### src/rtl/nibble_serializer_pkg.sv
// nibble_serializer_pkg: output-stage state encoding, nibble width and nibble select helper
package nibble_serializer_pkg;

    localparam int NIB_W = 4;

    typedef enum logic [1:0] {
        IDLE   = 2'd0,
        FIRST  = 2'd1,
        SECOND = 2'd2
    } state_t;

    function automatic logic [NIB_W-1:0] nib_sel(input logic [7:0] b, input logic hi);
        return hi ? b[7:4] : b[3:0];
    endfunction

endpackage

### src/rtl/nibble_serializer_fifo.sv
// byte_fifo_sync: byte FIFO with registered storage and a combinational head output
module byte_fifo_sync #(
    parameter int DEPTH = 4,
    localparam int AW = $clog2(DEPTH)
) (
    input  logic        clk,
    input  logic        rst,
    input  logic        wr_en,
    input  logic [7:0]  wr_data,
    input  logic        rd_en,
    output logic [7:0]  rd_data,
    output logic        full,
    output logic        empty,
    output logic [AW:0] fill
);

    logic [7:0]    mem [DEPTH];
    logic [AW-1:0] wr_ptr;
    logic [AW-1:0] rd_ptr;
    logic          wr_ok;
    logic          rd_ok;

    // a pop never frees a slot for a same-cycle write, so full refuses outright
    assign full    = fill == (AW+1)'(DEPTH);
    assign empty   = fill == '0;
    assign wr_ok   = wr_en && !full;
    assign rd_ok   = rd_en && !empty;
    assign rd_data = mem[rd_ptr];

    always_ff @(posedge clk)
        if (wr_ok) mem[wr_ptr] <= wr_data;

    always_ff @(posedge clk or posedge rst)
        if (rst) begin
            wr_ptr <= '0;
            rd_ptr <= '0;
            fill   <= '0;
        end else begin
            wr_ptr <= wr_ok ? wr_ptr + AW'(1) : wr_ptr;
            rd_ptr <= rd_ok ? rd_ptr + AW'(1) : rd_ptr;
            fill   <= fill + (AW+1)'(wr_ok) - (AW+1)'(rd_ok);
        end

endmodule

### src/rtl/nibble_serializer.sv
// nibble_serializer: buffers bytes in a FIFO and emits each as two 4-bit nibbles
module nibble_serializer
    import nibble_serializer_pkg::*;
#(
    parameter int DEPTH     = 4,
    parameter bit LOW_FIRST = 1'b1
) (
    input  logic                   clk,
    input  logic                   rst,
    input  logic [7:0]             in_byte,
    input  logic                   in_valid,
    output logic                   in_ready,
    output logic [NIB_W-1:0]       out_nibble,
    output logic                   out_valid,
    input  logic                   out_ready,
    output logic                   out_last,
    output logic [$clog2(DEPTH):0] fill
);

    state_t     state;
    logic [7:0] head;
    logic [7:0] hold;
    logic       full;
    logic       empty;
    logic       load;

    assign in_ready = !full;
    // reload straight from SECOND keeps consecutive bytes bubble-free
    assign load = !empty && (state == IDLE || (state == SECOND && out_ready));

    byte_fifo_sync #(.DEPTH(DEPTH)) u_fifo (
        .clk     (clk),
        .rst     (rst),
        .wr_en   (in_valid),
        .wr_data (in_byte),
        .rd_en   (load),
        .rd_data (head),
        .full    (full),
        .empty   (empty),
        .fill    (fill)
    );

    always_ff @(posedge clk or posedge rst)
        if (rst) begin
            state      <= IDLE;
            hold       <= '0;
            out_valid  <= 1'b0;
            out_last   <= 1'b0;
            out_nibble <= '0;
        end else if (load) begin
            state      <= FIRST;
            hold       <= head;
            out_valid  <= 1'b1;
            out_last   <= 1'b0;
            out_nibble <= nib_sel(head, !LOW_FIRST);
        end else if (state == FIRST && out_ready) begin
            state      <= SECOND;
            out_last   <= 1'b1;
            out_nibble <= nib_sel(hold, LOW_FIRST);
        end else if (state == SECOND && out_ready) begin
            state      <= IDLE;
            out_valid  <= 1'b0;
            out_last   <= 1'b0;
            out_nibble <= '0;
        end

endmodule

### config.mk
export PLATFORM = asap7
export DESIGN_NAME = nibble_serializer
export DESIGN_NICKNAME = d
export VERILOG_FILES = /design/src/rtl/nibble_serializer_pkg.sv /design/src/rtl/nibble_serializer_fifo.sv /design/src/rtl/nibble_serializer.sv
export SDC_FILE = /design/constraint.sdc
export NUM_CORES = 1
export LEC_CHECK = 0
export ABC_AREA = 0
export BUFFER_PORTS_ARGS = -buffer_cell BUFx4_ASAP7_75t_R
export CAP_MARGIN = 20
export CORE_MARGIN = 1.2
export CORE_UTILIZATION = 50
export CORNER = BC
export DETAILED_ROUTE_END_ITERATION = 12
export GPL_TIMING_DRIVEN = 1
export PLACE_DENSITY = 0.7
export SLEW_MARGIN = 10
export SYNTH_ARGS = -nofsm -noshare
export SYNTH_HDL_FRONTEND = slang
export SYNTH_HIERARCHICAL = 1
export SYNTH_MINIMUM_KEEP_SIZE = 0
export SYNTH_SLANG_ARGS = --single-unit
### constraint.sdc
# times in ps, capacitances in fF
create_clock -name clk -period 280 [get_ports clk]
set_input_delay 28 -clock clk [delete_from_list [all_inputs] [get_ports clk]]
set_output_delay 28 -clock clk [all_outputs]
set_load 1 [all_outputs]
### asap7_excerpts/config.mk
# Some lines of asap7/config.mk
# The design's config.mk overrides what is set with ?=.
export DONT_USE_CELLS          = *x1p*_ASAP7* *xp*_ASAP7*
export DONT_USE_CELLS          += SDF* ICG*
export MIN_ROUTING_LAYER       ?= M2
export MIN_CLK_ROUTING_LAYER   ?= M4
export MAX_ROUTING_LAYER       ?= M7
### asap7_excerpts/tech.lef
# Some lines of asap7/lef/asap7_tech_1x_201209.lef
LAYER M2
  TYPE ROUTING ;
  DIRECTION HORIZONTAL ;
  WIDTH 0.018 ;
  PITCH 0.045 0.036 ;
END M2
LAYER M3
  TYPE ROUTING ;
  DIRECTION VERTICAL ;
  PITCH 0.036 ;
  WIDTH 0.018 ;
END M3
LAYER M4
  TYPE ROUTING ;
  DIRECTION HORIZONTAL ;
  PITCH 0.048 ;
  WIDTH 0.024 ;
END M4
LAYER M5
  TYPE ROUTING ;
  DIRECTION VERTICAL ;
  PITCH 0.048 ;
  WIDTH 0.024 ;
END M5
LAYER M6
  TYPE ROUTING ;
  DIRECTION HORIZONTAL ;
  PITCH 0.064 ;
  WIDTH 0.032 ;
END M6
LAYER M7
  TYPE ROUTING ;
  DIRECTION VERTICAL ;
  PITCH 0.064 ;
  WIDTH 0.032 ;
  TYPE ROUTING ;
  DIRECTION VERTICAL ;
END M7
# Some lines of asap7/lef/asap7sc7p5t_28_R_1x_220121a.lef
SITE asap7sc7p5t
  CLASS CORE ;
  SIZE 0.054 BY 0.270 ;
END asap7sc7p5t
### asap7_excerpts/setRC.tcl
# Some lines of asap7/setRC.tcl
# Resistance in kohm and capacitance in fF, per um of wire. Final timing uses extracted values instead.
set_layer_rc -layer M2 -resistance 4.62311E-02 -capacitance 1.84542E-01
set_layer_rc -layer M3 -resistance 3.63251E-02 -capacitance 1.53955E-01
set_layer_rc -layer M4 -resistance 2.03083E-02 -capacitance 1.89434E-01
set_layer_rc -layer M5 -resistance 1.93005E-02 -capacitance 1.71593E-01
set_layer_rc -layer M6 -resistance 1.18619E-02 -capacitance 1.76146E-01
set_layer_rc -layer M7 -resistance 1.25311E-02 -capacitance 1.47030E-01
set_wire_rc -signal -resistance 3.23151E-02 -capacitance 1.73323E-01
set_wire_rc -clock -resistance 5.13971E-02 -capacitance 1.44549E-01
### asap7_excerpts/cells.lib
/* Excerpt of the cell library that the flow read, with its values unchanged. Cells: for some kinds
   of gate, the type with the most instances after synthesis of the first run. It also covers part
   of the worst setup path after synthesis of the first run. Some of that path's arcs have their
   delay table, with only the index points near the path's slews and loads. Where several tables fit
   an arc's edges, the slowest sets its delay; tables that set no delay on this path are left out.
   All files have the units and conditions of the first. Other cells, attributes and tables are
   omitted. */
/* asap7/lib/NLDM/asap7sc7p5t_INVBUF_RVT_FF_nldm_220122.lib.gz */
library (asap7sc7p5t_INVBUF_RVT_FF_nldm_211120) {
  delay_model : table_lookup;
  capacitive_load_unit (1,ff);
  leakage_power_unit : "1pW";
  time_unit : "1ps";
  voltage_unit : "1V";
  input_threshold_pct_fall : 50;
  input_threshold_pct_rise : 50;
  nom_temperature : 0;
  nom_voltage : 0.77;
  output_threshold_pct_fall : 50;
  output_threshold_pct_rise : 50;
  slew_lower_threshold_pct_fall : 10;
  slew_lower_threshold_pct_rise : 10;
  slew_upper_threshold_pct_fall : 90;
  slew_upper_threshold_pct_rise : 90;
  operating_conditions (PVT_0P77V_0C) {
    process : 1;
    temperature : 0;
    voltage : 0.77;
  }
  lu_table_template (delay_template_7x7_x1) {
    variable_1 : input_net_transition;
    variable_2 : total_output_net_capacitance;
  }
  cell (BUFx6f_ASAP7_75t_R) {
    area : 0.1458;
    pin (Y) {
      direction : output;
      function : "A";
      timing () {
        related_pin : "A";
        timing_sense : positive_unate;
        timing_type : combinational;
        cell_fall (delay_template_7x7_x1) {
          index_1 ("10, 20");
          index_2 ("5.76, 11.52, 23.04");
          values ( \
            "14.9841, 17.745, 22.5971", \
            "18.0847, 20.795, 25.6444" \
          );
        }
      }
    }
    pin (A) {
      direction : input;
      capacitance : 1.33316;
    }
  }
  cell (INVx1_ASAP7_75t_R) {
    area : 0.04374;
    pin (Y) {
      direction : output;
      function : "!A";
      timing () {
        related_pin : "A";
        timing_sense : negative_unate;
        timing_type : combinational;
        cell_fall (delay_template_7x7_x1) {
          index_1 ("5, 10");
          index_2 ("0.72, 1.44, 2.88");
          values ( \
            "4.69356, 6.37879, 9.72935", \
            "5.91043, 7.93671, 11.3697" \
          );
        }
      }
    }
    pin (A) {
      direction : input;
      capacitance : 0.683716;
    }
  }
}
/* asap7/lib/NLDM/asap7sc7p5t_OA_RVT_FF_nldm_211120.lib.gz */
library (asap7sc7p5t_OA_RVT_FF_nldm_211120) {
  cell (OA21x2_ASAP7_75t_R) {
    area : 0.10206;
    leakage_power () {
      value : 118.393;
    }
    pin (Y) {
      direction : output;
      function : "(A1 * B) + (A2 * B)";
    }
    pin (A1) {
      direction : input;
      capacitance : 0.618357;
    }
    pin (A2) {
      direction : input;
      capacitance : 0.64849;
    }
    pin (B) {
      direction : input;
      capacitance : 0.636321;
    }
  }
}
/* asap7/lib/NLDM/asap7sc7p5t_SIMPLE_RVT_FF_nldm_211120.lib.gz */
library (asap7sc7p5t_SIMPLE_RVT_FF_nldm_250407) {
  lu_table_template (delay_template_7x7) {
    variable_1 : input_net_transition;
    variable_2 : total_output_net_capacitance;
  }
  cell (FAx1_ASAP7_75t_R) {
    area : 0.20412;
    pin (CON) {
      direction : output;
      function : "(!A * !B) + (!A * !CI) + (!B * !CI)";
      timing () {
        related_pin : "B";
        timing_sense : negative_unate;
        timing_type : combinational;
        when : "(!A * CI)";
        cell_rise (delay_template_7x7) {
          index_1 ("10, 20, 40");
          index_2 ("0.72, 1.44, 2.88");
          values ( \
            "16.3148, 20.2073, 27.7432", \
            "19.2649, 23.1567, 30.7468", \
            "24.4961, 29.095, 36.9912" \
          );
        }
      }
    }
    pin (SN) {
      direction : output;
      function : "(A * B * !CI) + (A * !B * CI) + (!A * B * CI) + (!A * !B * !CI)";
    }
    pin (A) {
      direction : input;
      capacitance : 2.04328;
    }
    pin (B) {
      direction : input;
      capacitance : 2.24198;
    }
    pin (CI) {
      direction : input;
      capacitance : 1.65129;
    }
  }
  cell (NAND2x1_ASAP7_75t_R) {
    area : 0.08748;
    cell_leakage_power : 73.0228;
    leakage_power () {
      value : 73.0228;
    }
    pin (Y) {
      direction : output;
      function : "(!A) + (!B)";
    }
    pin (A) {
      direction : input;
      capacitance : 1.07898;
    }
    pin (B) {
      direction : input;
      capacitance : 1.08055;
    }
  }
  cell (NOR2x1_ASAP7_75t_R) {
    area : 0.08748;
    pin (Y) {
      direction : output;
      function : "(!A * !B)";
      timing () {
        related_pin : "A";
        timing_sense : negative_unate;
        timing_type : combinational;
        cell_rise (delay_template_7x7) {
          index_1 ("5, 10, 20");
          index_2 ("1.44, 2.88");
          values ( \
            "8.7756, 12.5136", \
            "10.0696, 13.8263", \
            "12.0373, 16.2116" \
          );
        }
      }
    }
    pin (A) {
      direction : input;
      capacitance : 1.08944;
    }
    pin (B) {
      direction : input;
      capacitance : 1.10419;
    }
  }
  cell (OR3x1_ASAP7_75t_R) {
    area : 0.08748;
    pin (Y) {
      direction : output;
      function : "(A) + (B) + (C)";
      timing () {
        related_pin : "B";
        timing_sense : positive_unate;
        timing_type : combinational;
        cell_fall (delay_template_7x7) {
          index_1 ("10, 20, 40");
          index_2 ("0.72, 1.44");
          values ( \
            "20.2748, 22.8326", \
            "22.4748, 25.0305", \
            "25.9875, 28.6273" \
          );
        }
      }
    }
    pin (A) {
      direction : input;
      capacitance : 0.653695;
    }
    pin (B) {
      direction : input;
      capacitance : 0.613187;
    }
    pin (C) {
      direction : input;
      capacitance : 0.646268;
    }
  }
}
/* asap7/lib/NLDM/asap7sc7p5t_SEQ_RVT_FF_nldm_220123.lib */
library (asap7sc7p5t_SEQ_RVT_FF_nldm_220123) {
  lu_table_template (delay_template_7x7) {
    variable_1 : input_net_transition;
    variable_2 : total_output_net_capacitance;
  }
  cell (DFFASRHQNx1_ASAP7_75t_R) {
    area : 0.37908;
    pin (QN) {
      direction : output;
      function : "IQN";
      timing () {
        related_pin : "CLK";
        timing_sense : non_unate;
        timing_type : rising_edge;
        cell_fall (delay_template_7x7) {
          index_1 ("5, 10");
          index_2 ("2.88, 5.76, 11.52");
          values ( \
            "46.7566, 56.3899, 71.9257", \
            "48.2945, 57.9249, 73.4601" \
          );
        }
      }
    }
    pin (CLK) {
      direction : input;
      capacitance : 0.503152;
    }
    pin (D) {
      direction : input;
      capacitance : 0.623429;
    }
    pin (RESETN) {
      direction : input;
      capacitance : 0.802909;
    }
    pin (SETN) {
      direction : input;
      capacitance : 1.16446;
    }
    ff (IQN,IQNN) {
      clear : "!SETN";
      clocked_on : "CLK";
      next_state : "!D";
      preset : "!RESETN";
    }
  }
  cell (DFFHQNx1_ASAP7_75t_R) {
    area : 0.2916;
    leakage_power () {
      value : 150.698;
    }
    pin (QN) {
      direction : output;
      function : "IQN";
    }
    pin (CLK) {
      direction : input;
      capacitance : 0.52201;
    }
    pin (D) {
      direction : input;
      capacitance : 0.62135;
    }
    ff (IQN,IQNN) {
      clocked_on : "CLK";
      next_state : "!D";
    }
  }
}
# After elaboration in Yosys (flattened, before gate mapping)
# Memory sizes are Yosys's and may differ from the RTL's.
# Index checks and enable logic that the tools add are counted.
# Widths: inputs -> output; s select.
# classes
order_cmp	0
div	0
n_addsub	4
multipliers	0
n_mux	13
n_reduce_logical	13
n_eq_ne	4
n_bitwise	0
shifts	0
# ops
cell	n
$mux 4	3
$mux 1	7
$mux 2	3
$logic_and 1x1->1	5
$add 2x1->2 const B	2
$add 3x1->3	1
$eq 3x3->1 const B	1
$logic_not 3->1	1
$reduce_bool 3->1	1
$sub 3x1->3	1
$eq 2x1->1 const B	1
$eq 2x2->1 const B	1
$logic_not 1->1	2
$logic_not 2->1	1
$ne 2x1->1 const B	1
$reduce_and 2->1	1
$reduce_bool 2->1	1
$logic_or 1x1->1	1
# totals
register_bits	23
romBits	0
inputBits	12
elab_cells	43
out_inout_bits	10
n_memories	1
mem_bits_rw	32
latch_bits	0
# memory_table
memory	depth	word_bits	read_ports	rd_clocked_by_memory_dff	write_ports	line_no	rtl
u_fifo.mem	4	8	1	0	1	nibble_serializer_fifo.sv:17	logic [7:0] mem [DEPTH];

# Longest topological paths before layout
# Gate-level depths: netlist of the first run.
# logic_depth
word_depth	6
depth_mapped	11
depth_no_buf	9

# By module
# The synthesis of the first run kept the hierarchy.
# modules_own_cells
mod	n_inst	area_per_inst_um2	cells_per_inst	seq_area_each_um2
byte_fifo_sync	1	27.731	211	11.985
nibble_serializer	1	8.733	61	4.170

# Worst setup path before layout of the first run
# No wires, ideal clock.
# synth_path
path_kind	register to register
startpoint	register u_fifo.fill[1]
endpoint	register u_fifo.fill[2]
setup_ps	14.7
path_stages_with_launch	11
setup_slack_ps	20.5
period_less_slack_ps	259.5
n_path_buf	1
arrival_ps	244.9
t_required_ps	265.3
path_cell_list	DFFASRHQNx1 AND3x1 OR3x1 BUFx6f INVx5 INVx1 NOR2x1 NAND2x1 FAx1 XNOR2x2 XNOR2x2
# synth_between
elab_chain_cells	5
elab_cells_between_ends	9
classes_between	2 x add/sub; 1 x eq/ne; 6 x reduce/logical
# synth_rtl
element	line_no	rtl
from (decl)	nibble_serializer_fifo.sv:14	output logic [AW:0] fill
from (signal assigned)	nibble_serializer_fifo.sv:41	fill <= fill + (AW+1)'(wr_ok) - (AW+1)'(rd_ok);
$logic_not 3->1	nibble_serializer_fifo.sv:25	assign empty = fill == '0;
net empty	nibble_serializer.sv:24	logic empty;
$logic_not 1->1	nibble_serializer.sv:29	assign load = !empty && (state == IDLE || (state == SECOND && out_ready));
$logic_and 1x1->1	nibble_serializer.sv:29	
net load	nibble_serializer.sv:25	logic load;
$logic_and 1x1->1	nibble_serializer_fifo.sv:27	assign rd_ok = rd_en && !empty;
$sub 3x1->3	nibble_serializer_fifo.sv:41	
# The timed path passes the listed nets, and every way through them passes these cells.
# A chain may end at the register's enable or synchronous reset.

# Use of the excerpt's cells after synthesis of the first run
# synth_cell_usage
cell	n	area_um2
NAND2x1	42	3.674
DFFHQNx1	32	9.331
OA21x2	32	3.266
INVx1	32	1.400
DFFASRHQNx1	18	6.823
NOR2x1	17	1.487
BUFx6f	6	0.875
OR3x1	4	0.350
FAx1	1	0.204
other types (19)	88	9.054
all cells	272	36.465

# Worst setup path after synthesis of the first run, arc by arc
# No wires, ideal clock.
# synth_launch
path_kind	register to register
launch_clock_arrival_ps	0.0
# synth_arcs
cell	pins	edge_in_out	input_transition_ps	fanout	load_fF	arc_delay_ps	t_out_ps
DFFASRHQNx1	CLK -> QN	rise -> fall	0.0	7	7.44	59.4	59.4
AND3x1	B -> Y	fall -> fall	48.1	7	5.38	31.5	90.9
OR3x1	B -> Y	fall -> fall	28.7	1	1.33	26.2	117.1
BUFx6f	A -> Y	fall -> fall	11.9	9	10.14	17.7	134.7
INVx5	A -> Y	fall -> rise	12.1	8	5.22	8.0	142.8
INVx1	A -> Y	rise -> fall	9.7	3	2.27	9.8	152.6
NOR2x1	A -> Y	fall -> rise	13.3	2	2.09	12.5	165.1
NAND2x1	A -> Y	rise -> fall	20.5	1	2.24	11.5	176.6
FAx1	B -> CON	fall -> rise	16.5	1	1.01	19.8	196.4
XNOR2x2	B -> Y	rise -> fall	33.6	1	0.92	28.5	224.9
XNOR2x2	B -> Y	fall -> rise	8.2	1	0.62	19.9	244.9
# synth_path_end
arrival_ps	244.9
t_required_ps	265.3
setup_slack_ps	20.5

==> qor.json, run 1 <==
{
  "rsz0062_at_grt": {"value": "false"},
  "totalNegativeSetupSlack": {"value": 0, "unit": "ps"},
  "diodes": {"value": 0},
  "rr_worst_depth": {"value": 9},
  "fp.coreArea": {"value": 70.96, "unit": "sq um"},
  "tritoncts": {"value": "built"},
  "place.gp.congestion": {"value": 0.5264},
  "htree_levels": {"value": 2},
  "synth_fa_ha_area_frac": {"value": 0.005598},
  "highest-signal-layer": {"value": "M5"},
  "insertion_delay": {"value": 41, "unit": "ps"},
  "die-area": {"value": 119.7, "unit": "sq um"},
  "post_synth_instance_area": {"value": 36.47, "unit": "sq um"},
  "hp-class": {"value": "input pin to register"},
  "timing.final.max_slew_violations": {"value": 0},
  "cpMaxStageDelayCell": {"value": "DFFASRHQNx1_ASAP7_75t_R"},
  "stdcell_count": {"value": 372},
  "timing.final.crit_share": {"value": 0.8396},
  "max_slew_margin": {"value": 0.6810},
  "finalWorstPathRequiredPeriod": {"value": 235.1, "unit": "ps"},
  "hold_violations": {"value": 0},
  "port_buffer_count": {"value": 21},
  "timing.hold.worst_path_depth": {"value": 2},
  "yosysWarnings": {"value": 33},
  "synth_compound_gate_area_share": {"value": 0.2239},
  "clkSinkCount": {"value": 50},
  "grt_max_degree": {"value": 35},
  "synth.lib_cells_used.distinct": {"value": 28},
  "timing.critical_path.mode_cell": {"value": "XNOR2x2_ASAP7_75t_R"},
  "grt.overflow.total": {"value": 0},
  "clock_tree.buffer_depth": {"value": 2},
  "drt-initial-drc-count": {"value": 31},
  "dr.pass1.iters": {"value": 4},
  "vias_in_the_first_global_route": {"value": 2090},
  "clk_pin_slew_worst_paths": {"value": 33, "unit": "ps"},
  "timing_worst_setup_path_type": {"value": "register to register"},
  "proportion_of_layout_cells_with_a_drive_suffix_above_1": {"value": 0.3355},
  "postRouteWirelength": {"value": 551, "unit": "microns"},
  "m2_length": {"value": 245, "unit": "microns"},
  "post_synthesis_share_of_cell_area_spent_on_xor_and_xnor_gates": {"value": 0.02639},
  "power.density_cell_area": {"value": 35940, "unit": "nW/um^2"},
  "crit_path_cell_trace": {"value": "NOR2x2 > OR3x1 > INVx5 > INVx1 > NOR2x1 > NAND2x1 > FAx1 > XNOR2x2 > XNOR2x2"},
  "total_leakage_power": {"value": 22.49, "unit": "nW"},
  "synthCells": {"value": 272},
  "area.growth.synth_to_final": {"value": 11.63, "unit": "%"},
  "final_antenna_net_count": {"value": 0},
  "cts_post_setup_buffers_inserted": {"value": 0},
  "avgSynthCellArea": {"value": 0.1341, "unit": "sq um"},
  "dr_wl_m4": {"value": 32, "unit": "microns"},
  "timing_worst_slew_pin_value": {"value": 102.1, "unit": "ps"},
  "worst_ep_arrival_time": {"value": 267, "unit": "ps"},
  "cts_root_buffer_type": {"value": "BUFx2_ASAP7_75t_R"},
  "m3_length": {"value": 254, "unit": "microns"},
  "worst_setup_path_end_kind": {"value": "register"},
  "fp.dieH": {"value": 10.94, "unit": "microns"},
  "globalRouteTotalUtil": {"value": 0.05862},
  "overall_power": {"value": 1.463, "unit": "mW"},
  "final_routed_wire_length_divided_by_cell_count": {"value": 1.481, "unit": "microns"},
  "seq_area_frac_synth": {"value": 0.4430},
  "fin_nets": {"value": 322},
  "dpl.cell_count": {"value": 363},
  "fillers": {"value": 418},
  "starting_density_of_the_core": {"value": 0.5139},
  "vias_per_cell": {"value": 6.126},
  "die_w": {"value": 10.94, "unit": "microns"},
  "fp-row-count": {"value": 31},
  "num_vias": {"value": 2279},
  "asyncSetResetFlopFracSynth": {"value": 0.3600},
  "max_clock_freq": {"value": 4.254, "unit": "GHz"},
  "hpwl_reported_at_the_end_of_detailed_placement": {"value": 397.1, "unit": "microns"},
  "wire_length_of_the_first_global_routing_pass": {"value": 933, "unit": "microns"},
  "remaining_drc_errors": {"value": 0},
  "worst_path_largest_cell_delay": {"value": 61, "unit": "ps"},
  "cts_bufs_inserted": {"value": 5},
  "required": {"value": 312, "unit": "ps"},
  "finClkSkew": {"value": 3.797, "unit": "ps"},
  "timing.max_cap.violations": {"value": 0},
  "outcome": {"value": "finished clean"},
  "worst_setup_path_start_kind": {"value": "register"},
  "timing.hold.ws": {"value": 4.270, "unit": "ps"},
  "post_synth_and_or_nand_nor_area_fraction": {"value": 0.2087},
  "setup_violations": {"value": 0},
  "io_pins": {"value": 22},
  "main_combinational_cell_family_by_area_after_synthesis": {"value": "compound AO/OA/AOI/OAI gates"},
  "path_max_fanout": {"value": 8},
  "synth.ff_latch_count": {"value": 50},
  "postSynth.topFlopCell": {"value": "DFFHQNx1_ASAP7_75t_R"},
  "vdd.ir_drop.worst": {"value": 5.601, "unit": "mV"}
}
-- stage by stage --
stage | util | worst slack (ps) | area (sq um)
after global placement | 0.5646 | 50.26 | 40.07
after global routing | 0.5737 | 37.96 | 40.71
after floorplan | - | 20.48 | 37.16
final | 0.5737 | 44.92 | 40.71
after detailed placement | 0.5646 | 48.10 | 40.07
after CTS | 0.5737 | 45.48 | 40.71
-- Yosys cell counts, types with 2 or more instances --
cell type / n / area (sq um)
BUFx3_ASAP7_75t_R: 2 / 0.1750
AND3x1_ASAP7_75t_R: 12 / 1.050
DFFASRHQNx1_ASAP7_75t_R: 18 / 6.823
OAI21x1_ASAP7_75t_R: 2 / 0.2333
BUFx4f_ASAP7_75t_R: 2 / 0.2333
AO221x2_ASAP7_75t_R: 4 / 0.6415
INVx3_ASAP7_75t_R: 2 / 0.1458
INVx1_ASAP7_75t_R: 32 / 1.400
OA21x2_ASAP7_75t_R: 32 / 3.266
BUFx6f_ASAP7_75t_R: 6 / 0.8748
AO21x1_ASAP7_75t_R: 26 / 2.274
AND2x2_ASAP7_75t_R: 7 / 0.6124
DFFHQNx1_ASAP7_75t_R: 32 / 9.331
NAND2x2_ASAP7_75t_R: 2 / 0.2916
AOI21x1_ASAP7_75t_R: 2 / 0.2333
BUFx2_ASAP7_75t_R: 4 / 0.2916
TIEHIx1_ASAP7_75t_R: 2 / 0.08748
NAND2x1_ASAP7_75t_R: 42 / 3.674
XNOR2x2_ASAP7_75t_R: 5 / 0.8019
OA211x2_ASAP7_75t_R: 11 / 1.283
OR3x1_ASAP7_75t_R: 4 / 0.3499
NOR2x1_ASAP7_75t_R: 17 / 1.487
-- placed cells by master (no fill, tap or decap) --
cell type                instances
OAI21x1_ASAP7_75t_R              2
XOR2x2_ASAP7_75t_R               1
BUFx2_ASAP7_75t_R                7
NOR2x1_ASAP7_75t_R              17
BUFx3_ASAP7_75t_R                6
AND3x1_ASAP7_75t_R              12
NAND2x1_ASAP7_75t_R             42
AND2x2_ASAP7_75t_R               7
DFFASRHQNx1_ASAP7_75t_R         18
OA211x2_ASAP7_75t_R             11
INVx2_ASAP7_75t_R                2
INVx5_ASAP7_75t_R                1
AOI21x1_ASAP7_75t_R              2
NOR2x2_ASAP7_75t_R               1
AO21x1_ASAP7_75t_R              26
INVx3_ASAP7_75t_R                3
OA21x2_ASAP7_75t_R              32
BUFx4_ASAP7_75t_R               21
AO211x2_ASAP7_75t_R              1
XNOR2x2_ASAP7_75t_R              5
AO221x2_ASAP7_75t_R              4
FAx1_ASAP7_75t_R                 1
OR3x1_ASAP7_75t_R                4
INVx1_ASAP7_75t_R               32
TIEHIx1_ASAP7_75t_R             18
NAND2x2_ASAP7_75t_R              2
DFFHQNx1_ASAP7_75t_R            32
-- sequential cells by signal (all words and copies together) (netlist names) --
name	count
u_fifo/mem	32
u_fifo/wr_ptr	2
u_fifo/fill	3
u_fifo/rd_ptr	2
hold	4
out_nibble	4
out_last	1
out_valid	1
state	1
-- path summary, 6_finish.rpt --
kind                       slack (ps)          endpoint        startpoint
max in group asynchronous         250     out_nibble[0]               rst
max reg2reg                        45    u_fifo/fill[2]          out_last
min                                 4  u_fifo/mem[3][4]        in_byte[4]
min reg2reg                        46  u_fifo/mem[1][4]  u_fifo/mem[1][4]
min in group asynchronous           7    u_fifo/fill[2]               rst
max                                45    u_fifo/fill[2]          out_last
-- routing by layer --
| metal | global-route usage | vias up |
|---|---|---|
| M5 | 0.02261 | 0 |
| M7 | 0 | - |
| M1 | - | 931 |
| M4 | 0.01620 | 19 |
| M2 | 0.1404 | 1239 |
| M6 | 0 | 0 |
| M3 | 0.1080 | 90 |
-- power breakdown --
group | leakage [nW] | switching, mW | internal [mW]
Sequential | 6.94 | 0.0972 | 0.499
Clock | 0.342 | 0.0848 | 0.0323
Combinational | 15.2 | 0.332 | 0.418
-- logic make-up after synthesis --
group	Yosys count
DFF	50
buffers and inverters	50
xor gates and xnor gates	6
AOI/OAI and AO/OA	78
adders and majority gates	1
and+or+nand+nor	85
other	2
-- layout make-up --
cell class	count	area (sq um)	share of cell area
clock inverters	2	0.1312	0.003223
multi-input cells	170	16.94	0.4162
inverters	36	1.706	0.04191
well taps	62	1.808	0.04441
flip-flops and latches	50	16.15	0.3968
repair buffers	28	2.741	0.06734
tie cells	18	0.7873	0.01934
clock buffers	6	0.4374	0.01074
-- worst max-delay path, delay by kind of cell (launching register included) --
family	cells	cell delay [ps]
XOR/XNOR	2	48
adder cells (fa/ha/maj)	1	20
buffers and inverters	2	23
AND/OR/NAND/NOR	4	71
flip-flops	1	61
-- timing repair --
| action | CTS | global route |
|---|---|---|
| endpoints found under the hold margin | 7 | 0 |
| gates resized for setup | 0 | 0 |
| hold buffers | 1 | 0 |
(Power assumes the default switching activity.)
==> run 2: changes to the inputs <==
==> constraint.sdc (replaced) <==
# times in ps, capacitances in fF
create_clock -name clk -period 230 [get_ports clk]
set_input_delay 23 -clock clk [delete_from_list [all_inputs] [get_ports clk]]
set_output_delay 23 -clock clk [all_outputs]
set_load 1 [all_outputs]
==> run 2 against run 1 <==
Final cell count grew 3.0%. Critical path type unchanged. Routed wire length rose by 0.91%. Register-to-register slack worse by 36 ps. Clock skew hardly changed. Combinational power grew 24%. Highest routed layer unchanged. Maximum frequency rose by 6.2%. Clock-buffer cell count up 2. Critical path depth is the same.
==> qor.json, run 2 (synthesized netlist as in run 1, its figures left out) <==
{
  "total_leakage_power": {"value": 23.37, "unit": "nW"},
  "switching_power": {"value": 0.6284, "unit": "mW"},
  "dp_worst_setup_slack": {"value": 9.272, "unit": "ps"},
  "hp-class": {"value": "input pin to asynchronous set/reset pin"},
  "place.gp.congestion": {"value": 0.5190},
  "clock_tree.buffer_depth": {"value": 2},
  "timing.final.crit_share": {"value": 0.9625},
  "largestRegisters": {"value": "u_fifo/mem (32), hold (4), out_nibble (4)"},
  "cts_bufs_inserted": {"value": 5},
  "drt-initial-drc-count": {"value": 48},
  "setup_violations": {"value": 0},
  "grt_max_degree": {"value": 35},
  "most_flop_heavy_register": {"value": "u_fifo/mem"},
  "remaining_drc_errors": {"value": 0},
  "timing_worst_setup_path_type": {"value": "register to register"},
  "timing.reg2reg.setup_slack": {"value": 9, "unit": "ps"},
  "timing.final.max_slew_violations": {"value": 0},
  "vias_in_the_first_global_route": {"value": 2129},
  "die_w": {"value": 10.94, "unit": "microns"},
  "hold_violations": {"value": 0},
  "num_vias": {"value": 2334},
  "p_clk_frac": {"value": 0.097},
  "final_antenna_net_count": {"value": 0},
  "globalRouteTotalUtil": {"value": 0.05923},
  "leading_cell_type_in_the_layout_fill_and_taps_excluded": {"value": "NAND2x1_ASAP7_75t_R"},
  "timing.rr.start": {"value": "out_last"},
  "hpwl_reported_at_the_end_of_detailed_placement": {"value": 408.5, "unit": "microns"},
  "worst_setup_path_start_kind": {"value": "register"},
  "largest_register_ff_count": {"value": 32},
  "worst_setup_path_end_kind": {"value": "register"},
  "fin_nets": {"value": 333},
  "cts_root_buffer_type": {"value": "BUFx2_ASAP7_75t_R"},
  "dpl.cell_count": {"value": 365},
  "share_comb_of_total_power": {"value": 0.508},
  "worst_ep_arrival_time": {"value": 254, "unit": "ps"},
  "diodes": {"value": 0},
  "clk_pin_slew_worst_paths": {"value": 32, "unit": "ps"},
  "mostFrequentLayoutCells": {"value": "42 x NAND2x1_ASAP7_75t_R, 32 x INVx1_ASAP7_75t_R, 32 x OA21x2_ASAP7_75t_R, 32 x DFFHQNx1_ASAP7_75t_R, 26 x AO21x1_ASAP7_75t_R"},
  "clkSinkCount": {"value": 50},
  "htree_levels": {"value": 2},
  "final_routed_wire_length_divided_by_cell_count": {"value": 1.452, "unit": "microns"},
  "fp.dieH": {"value": 10.94, "unit": "microns"},
  "r2r-end": {"value": "u_fifo/fill[2]"},
  "port_buffer_count": {"value": 21},
  "grt.overflow.total": {"value": 0},
  "postRouteWirelength": {"value": 556, "unit": "microns"},
  "required": {"value": 262, "unit": "ps"},
  "area.growth.synth_to_final": {"value": 14.59, "unit": "%"},
  "vias_per_cell": {"value": 6.094},
  "cts_post_setup_buffers_inserted": {"value": 0},
  "proportion_of_layout_cells_with_a_drive_suffix_above_1": {"value": 0.3645},
  "vdd.ir_drop.worst": {"value": 8.809, "unit": "mV"},
  "timing_worst_slew_pin_value": {"value": 100.5, "unit": "ps"},
  "tritoncts": {"value": "built"},
  "overall_power": {"value": 1.829, "unit": "mW"},
  "finalWorstPathRequiredPeriod": {"value": 221.4, "unit": "ps"},
  "seq_power_share": {"value": 0.395},
  "max_clock_freq": {"value": 4.517, "unit": "GHz"},
  "timing.max_cap.violations": {"value": 0},
  "wire_length_of_the_first_global_routing_pass": {"value": 950, "unit": "microns"},
  "power.density_cell_area": {"value": 43770, "unit": "nW/um^2"},
  "rr_worst_depth": {"value": 9},
  "worst_slack": {"value": 8.634, "unit": "ps"},
  "fp.coreArea": {"value": 70.96, "unit": "sq um"},
  "path_max_fanout": {"value": 8},
  "io_pins": {"value": 22},
  "stdcell_count": {"value": 383},
  "finClkSkew": {"value": 3.755, "unit": "ps"},
  "multiInputGateArea": {"value": 16.97, "unit": "sq um"},
  "dr.pass1.iters": {"value": 3},
  "finish.utilization": {"value": 0.5889},
  "outcome": {"value": "finished clean"},
  "fp-row-count": {"value": 31},
  "starting_density_of_the_core": {"value": 0.5139},
  "fillers": {"value": 401},
  "die-area": {"value": 119.7, "unit": "sq um"},
  "p_sw_frac": {"value": 0.3436},
  "rsz0062_at_grt": {"value": "false"},
  "insertion_delay": {"value": 41, "unit": "ps"},
  "sequential_cell_area": {"value": 16.15, "unit": "sq um"},
  "power.internal": {"value": 1.201, "unit": "mW"},
  "max_slew_margin": {"value": 0.6860}
}
## run 2: cell types whose count changed in the layout (fill, tap and decap cells not counted)
cell                delta
OR3x2_ASAP7_75t_R      +1
BUFx4f_ASAP7_75t_R     +1
BUFx3_ASAP7_75t_R      +2
BUFx2_ASAP7_75t_R      +9
INVx3_ASAP7_75t_R      -1
BUFx12_ASAP7_75t_R     +1
INVx2_ASAP7_75t_R      -1
OR3x1_ASAP7_75t_R      -1
AND3x1_ASAP7_75t_R     -1
AND3x2_ASAP7_75t_R     +1
## run 2: worst max-delay path by stage
| stage | from | end | slack, ps | depth (start not counted) |
|---|---|---|---|---|
| after detailed placement | out_last | u_fifo/fill[2] | 9 | 9 |
| final | out_last | u_fifo/fill[2] | 9 | 9 |
| after global placement | out_last | u_fifo/fill[2] | 11 | 9 |
| after floorplan | u_fifo/fill[1] | u_fifo/fill[2] | -24 | 10 |
| after global routing | out_last | u_fifo/fill[2] | 2 | 9 |
| after CTS | out_last | u_fifo/fill[2] | 7 | 9 |
## run 2: worst max-delay path, cell delays in order, from the launching register on
cell                     delay (ps)
DFFASRHQNx1_ASAP7_75t_R          53
NOR2x2_ASAP7_75t_R               13
OR3x2_ASAP7_75t_R                30
INVx5_ASAP7_75t_R                10
INVx1_ASAP7_75t_R                11
NOR2x1_ASAP7_75t_R               14
NAND2x1_ASAP7_75t_R              11
FAx1_ASAP7_75t_R                 20
XNOR2x2_ASAP7_75t_R              28
XNOR2x2_ASAP7_75t_R              20
## run 2: layout make-up
class,count,share of cell area
Multi-Input combinational cell,170,0.4061
Clock buffer,8,0.01884
Inverter,36,0.04082
Timing Repair Buffer,39,0.08548
Sequential cell,50,0.3866
Tie cell,18,0.01884
Tap cell,62,0.04327
## run 2: power groups by stage
| stage | clock network (mW) | registers (mW) | logic (mW) |
|---|---|---|---|
| 6_report | 0.178 | 0.722 | 0.929 |
| 5_1_grt | 0.186 | 0.732 | 0.976 |
| 4_1_cts | 0.179 | 0.723 | 0.933 |
| 3_5_place_dp | 0 | 0.737 | 0.927 |
| 3_3_place_gp | 0 | 0.735 | 0.923 |
| 2_1_floorplan | 0 | 0.742 | 0.796 |
## run 2: what timing repair did
action,4_1_cts,5_1_grt
setup endpoints to repair,0,1
endpoints found under the hold margin,36,3
hold buffers,8,2
gates resized for setup,0,1
## run 2: metal layers
layer  vias to the layer above  wire length, microns  track usage
M1                         953                     -            -
M2                        1286                   241       0.1373
M3                          79                   265       0.1153
M4                          16                    32      0.01753
M5                           0                    16      0.01850
M6                           0                     0            0
M7                           -                     0            0
## run 2: metrics by stage
stage	hold slack, ps	instance area [sq um]	TNS [ps]
after floorplan	20.44	37.18	-24.41
after global placement	37.75	40.26	0
after detailed placement	38.26	40.26	0
after CTS	0.2187	41.63	0
after global routing	1.125	41.79	0
final	2.294	41.79	0
==> run 3: changes to the inputs <==
--- a/config.mk
+++ b/config.mk
@@ -6,6 +6,7 @@
 export NUM_CORES = 1
 export LEC_CHECK = 0
 export ABC_AREA = 0
+export ABC_CLOCK_PERIOD_IN_PS = 230
 export BUFFER_PORTS_ARGS = -buffer_cell BUFx4_ASAP7_75t_R
 export CAP_MARGIN = 20
 export CORE_MARGIN = 1.2
@@ -14,6 +15,7 @@
 export DETAILED_ROUTE_END_ITERATION = 12
 export GPL_TIMING_DRIVEN = 1
 export PLACE_DENSITY = 0.7
+export REMOVE_ABC_BUFFERS = 1
 export SLEW_MARGIN = 10
 export SYNTH_ARGS = -nofsm -noshare
 export SYNTH_HDL_FRONTEND = slang
==> run 3 against run 2 <==
Via count fell by 0.26%. Global-route usage rose by 0.21 points. Worst hold slack got worse by 0.12 ps. Die area did not move. Critical endpoint unchanged. Maximum frequency rose by 0.31%. Final area rose by 0.80%. Non-clock buffer count fell by 1. Register-to-register slack barely moved. Power rose by 3.6%. Routed wire length rose by 3.2%.
==> qor.json, run 3 (synthesized netlist as in run 1, its figures left out) <==
{
  "timing_worst_setup_path_type": {"value": "register to register"},
  "dr_wl_m4": {"value": 27, "unit": "microns"},
  "seq_power_share": {"value": 0.381},
  "overall_power": {"value": 1.895, "unit": "mW"},
  "total_leakage_power": {"value": 23.78, "unit": "nW"},
  "path_max_fanout": {"value": 8},
  "cts_post_setup_buffers_inserted": {"value": 0},
  "power.internal": {"value": 1.262, "unit": "mW"},
  "timing.max_cap.violations": {"value": 0},
  "postRouteWirelength": {"value": 574, "unit": "microns"},
  "remaining_drc_errors": {"value": 0},
  "finalWorstPathRequiredPeriod": {"value": 220.7, "unit": "ps"},
  "insertion_delay": {"value": 42, "unit": "ps"},
  "final_antenna_net_count": {"value": 0},
  "grt.overflow.total": {"value": 0},
  "fp-row-count": {"value": 31},
  "cp_num_buf_inv": {"value": 2},
  "area.growth.synth_to_final": {"value": 15.51, "unit": "%"},
  "timing_worst_slew_pin_value": {"value": 109.0, "unit": "ps"},
  "most_flop_heavy_register": {"value": "u_fifo/mem"},
  "globalRouteTotalUtil": {"value": 0.06137},
  "final_routed_wire_length_divided_by_cell_count": {"value": 1.503, "unit": "microns"},
  "totalNegativeSetupSlack": {"value": 0, "unit": "ps"},
  "diodes": {"value": 0},
  "num_vias": {"value": 2328},
  "max_slew_margin": {"value": 0.6593},
  "timing.final.crit_share": {"value": 0.9595},
  "setup_violations": {"value": 0},
  "p_sw_frac": {"value": 0.3342},
  "largest_register_ff_count": {"value": 32},
  "drt-initial-drc-count": {"value": 58},
  "outcome": {"value": "finished clean"},
  "timing.final.max_slew_violations": {"value": 0},
  "hold_violations": {"value": 0},
  "timing.hold.ws": {"value": 2.178, "unit": "ps"},
  "share_comb_of_total_power": {"value": 0.491},
  "finish.utilization": {"value": 0.5936},
  "proportion_of_layout_cells_with_a_drive_suffix_above_1": {"value": 0.3594},
  "fin_nets": {"value": 332},
  "clkSinkCount": {"value": 50},
  "hpwl_reported_at_the_end_of_detailed_placement": {"value": 402.9, "unit": "microns"},
  "worst_slack": {"value": 9.316, "unit": "ps"},
  "cts_bufs_inserted": {"value": 5},
  "finClkSkew": {"value": 3.828, "unit": "ps"},
  "io_pins": {"value": 22},
  "dp_worst_setup_slack": {"value": 10.34, "unit": "ps"},
  "fp.coreArea": {"value": 70.96, "unit": "sq um"},
  "die-area": {"value": 119.7, "unit": "sq um"},
  "die_w": {"value": 10.94, "unit": "microns"},
  "worst_setup_path_start_kind": {"value": "register"},
  "rsz0062_at_grt": {"value": "false"},
  "grt_max_degree": {"value": 35},
  "vdd.ir_drop.worst": {"value": 8.218, "unit": "mV"},
  "mostFrequentLayoutCells": {"value": "42 x NAND2x1_ASAP7_75t_R, 32 x INVx1_ASAP7_75t_R, 32 x OA21x2_ASAP7_75t_R, 32 x DFFHQNx1_ASAP7_75t_R, 26 x AO21x1_ASAP7_75t_R"},
  "timing.critical_path.mode_cell": {"value": "XNOR2x2_ASAP7_75t_R"},
  "max_clock_freq": {"value": 4.531, "unit": "GHz"},
  "htree_levels": {"value": 2},
  "hp-class": {"value": "input pin to register"},
  "starting_density_of_the_core": {"value": 0.5139},
  "fillers": {"value": 392},
  "largestRegisters": {"value": "u_fifo/mem (32), hold (4), out_nibble (4)"},
  "power.density_cell_area": {"value": 44990, "unit": "nW/um^2"},
  "cts_root_buffer_type": {"value": "BUFx2_ASAP7_75t_R"},
  "vias_in_the_first_global_route": {"value": 2151},
  "fp.dieH": {"value": 10.94, "unit": "microns"},
  "worst_ep_arrival_time": {"value": 253, "unit": "ps"},
  "clk_pin_slew_worst_paths": {"value": 32, "unit": "ps"},
  "place.gp.congestion": {"value": 0.5473},
  "worst_setup_path_end_kind": {"value": "register"},
  "cp_top_family": {"value": "simple AND/OR/NAND/NOR gates"},
  "clock_tree.buffer_depth": {"value": 2},
  "switching_power": {"value": 0.6332, "unit": "mW"},
  "required": {"value": 262, "unit": "ps"},
  "wire_length_of_the_first_global_routing_pass": {"value": 980, "unit": "microns"},
  "cpMaxStageDelayCell": {"value": "DFFASRHQNx1_ASAP7_75t_R"},
  "leading_cell_type_in_the_layout_fill_and_taps_excluded": {"value": "NAND2x1_ASAP7_75t_R"},
  "worst_path_largest_cell_delay": {"value": 52, "unit": "ps"},
  "p_clk_frac": {"value": 0.128},
  "vias_per_cell": {"value": 6.094},
  "m2_length": {"value": 261, "unit": "microns"},
  "m3_length": {"value": 267, "unit": "microns"},
  "port_buffer_count": {"value": 21},
  "crit_path_cell_trace": {"value": "NOR2x2 > OR3x2 > INVx5 > INVx1 > NOR2x1 > NAND2x1 > FAx1 > XNOR2x2 > XNOR2x2"},
  "dr.pass1.iters": {"value": 4},
  "tritoncts": {"value": "built"}
}
[run 3: cell count changes in the layout (fill, tap and decap cells not counted)]
cell,previous run,this run
AND3x1_ASAP7_75t_R,11,12
AND3x2_ASAP7_75t_R,1,0
BUFx2_ASAP7_75t_R,16,14
BUFx24_ASAP7_75t_R,0,1
BUFx4f_ASAP7_75t_R,1,0
BUFx8_ASAP7_75t_R,0,1
[run 3: worst paths after layout]
path / slack [ps] / to / depth (start not counted) / startpoint
setup / recovery: 9 / u_fifo/fill[2] / 9 / out_last
hold / removal: 2 / out_last / 3 / out_ready
setup reg to reg: 9 / u_fifo/fill[2] / 9 / out_last
hold reg to reg: 46 / u_fifo/mem[1][3] / 2 / u_fifo/mem[1][3]
max in group asynchronous: 204 / hold[7] / 3 / rst
min in group asynchronous: 3 / u_fifo/fill[0] / 3 / rst
[run 3: power groups by stage]
stage | sequential (mW) | clock [mW] | combinational, mW
2_1_floorplan | 0.787 | 0 | 0.706
3_3_place_gp | 0.735 | 0 | 0.923
3_5_place_dp | 0.737 | 0 | 0.925
4_1_cts | 0.724 | 0.245 | 0.933
5_1_grt | 0.733 | 0.254 | 0.978
6_report | 0.723 | 0.242 | 0.930
[run 3: metal layers]
layer | track usage | share of wire | vias up
M1 | - | - | 951
M2 | 0.1480 | 0.45 | 1285
M3 | 0.1148 | 0.47 | 77
M4 | 0.01852 | 0.047 | 15
M5 | 0.01850 | 0.030 | 0
M6 | 0 | 0 | 0
M7 | 0 | 0 | -
[run 3: worst reg2reg max path, delay by kind of cell (launching register included)]
| family | cells | stage delay [ps] |
|---|---|---|
| simple gates | 4 | 68 |
| flops | 1 | 52 |
| xor+xnor | 2 | 48 |
| buf+inv | 2 | 23 |
| fa+ha+maj | 1 | 21 |
[run 3: area by class of cell]
cell class              instances  area (sq um)  area share
repair buffers                 38         3.499     0.08307
tie cells                      18        0.7873     0.01869
clock buffers                   8         1.210     0.02873
well taps                      62         1.808     0.04292
inverters                      36         1.706     0.04050
multi-input cells             170         16.96      0.4026
flip-flops and latches         50         16.15      0.3835
[run 3: stage by stage]
step	cells	cell area, sq um
floorplan	274	35.59
CTS	382	42.11
global placement	365	40.24
finish	382	42.12
detailed placement	365	40.24
global route	382	42.12
[run 3: repair_timing]
item | CTS | global route
resized for setup | 0 | 1
hold endpoints to repair | 40 | 0
setup endpoints to repair | 0 | 1
hold buffers | 9 | 0
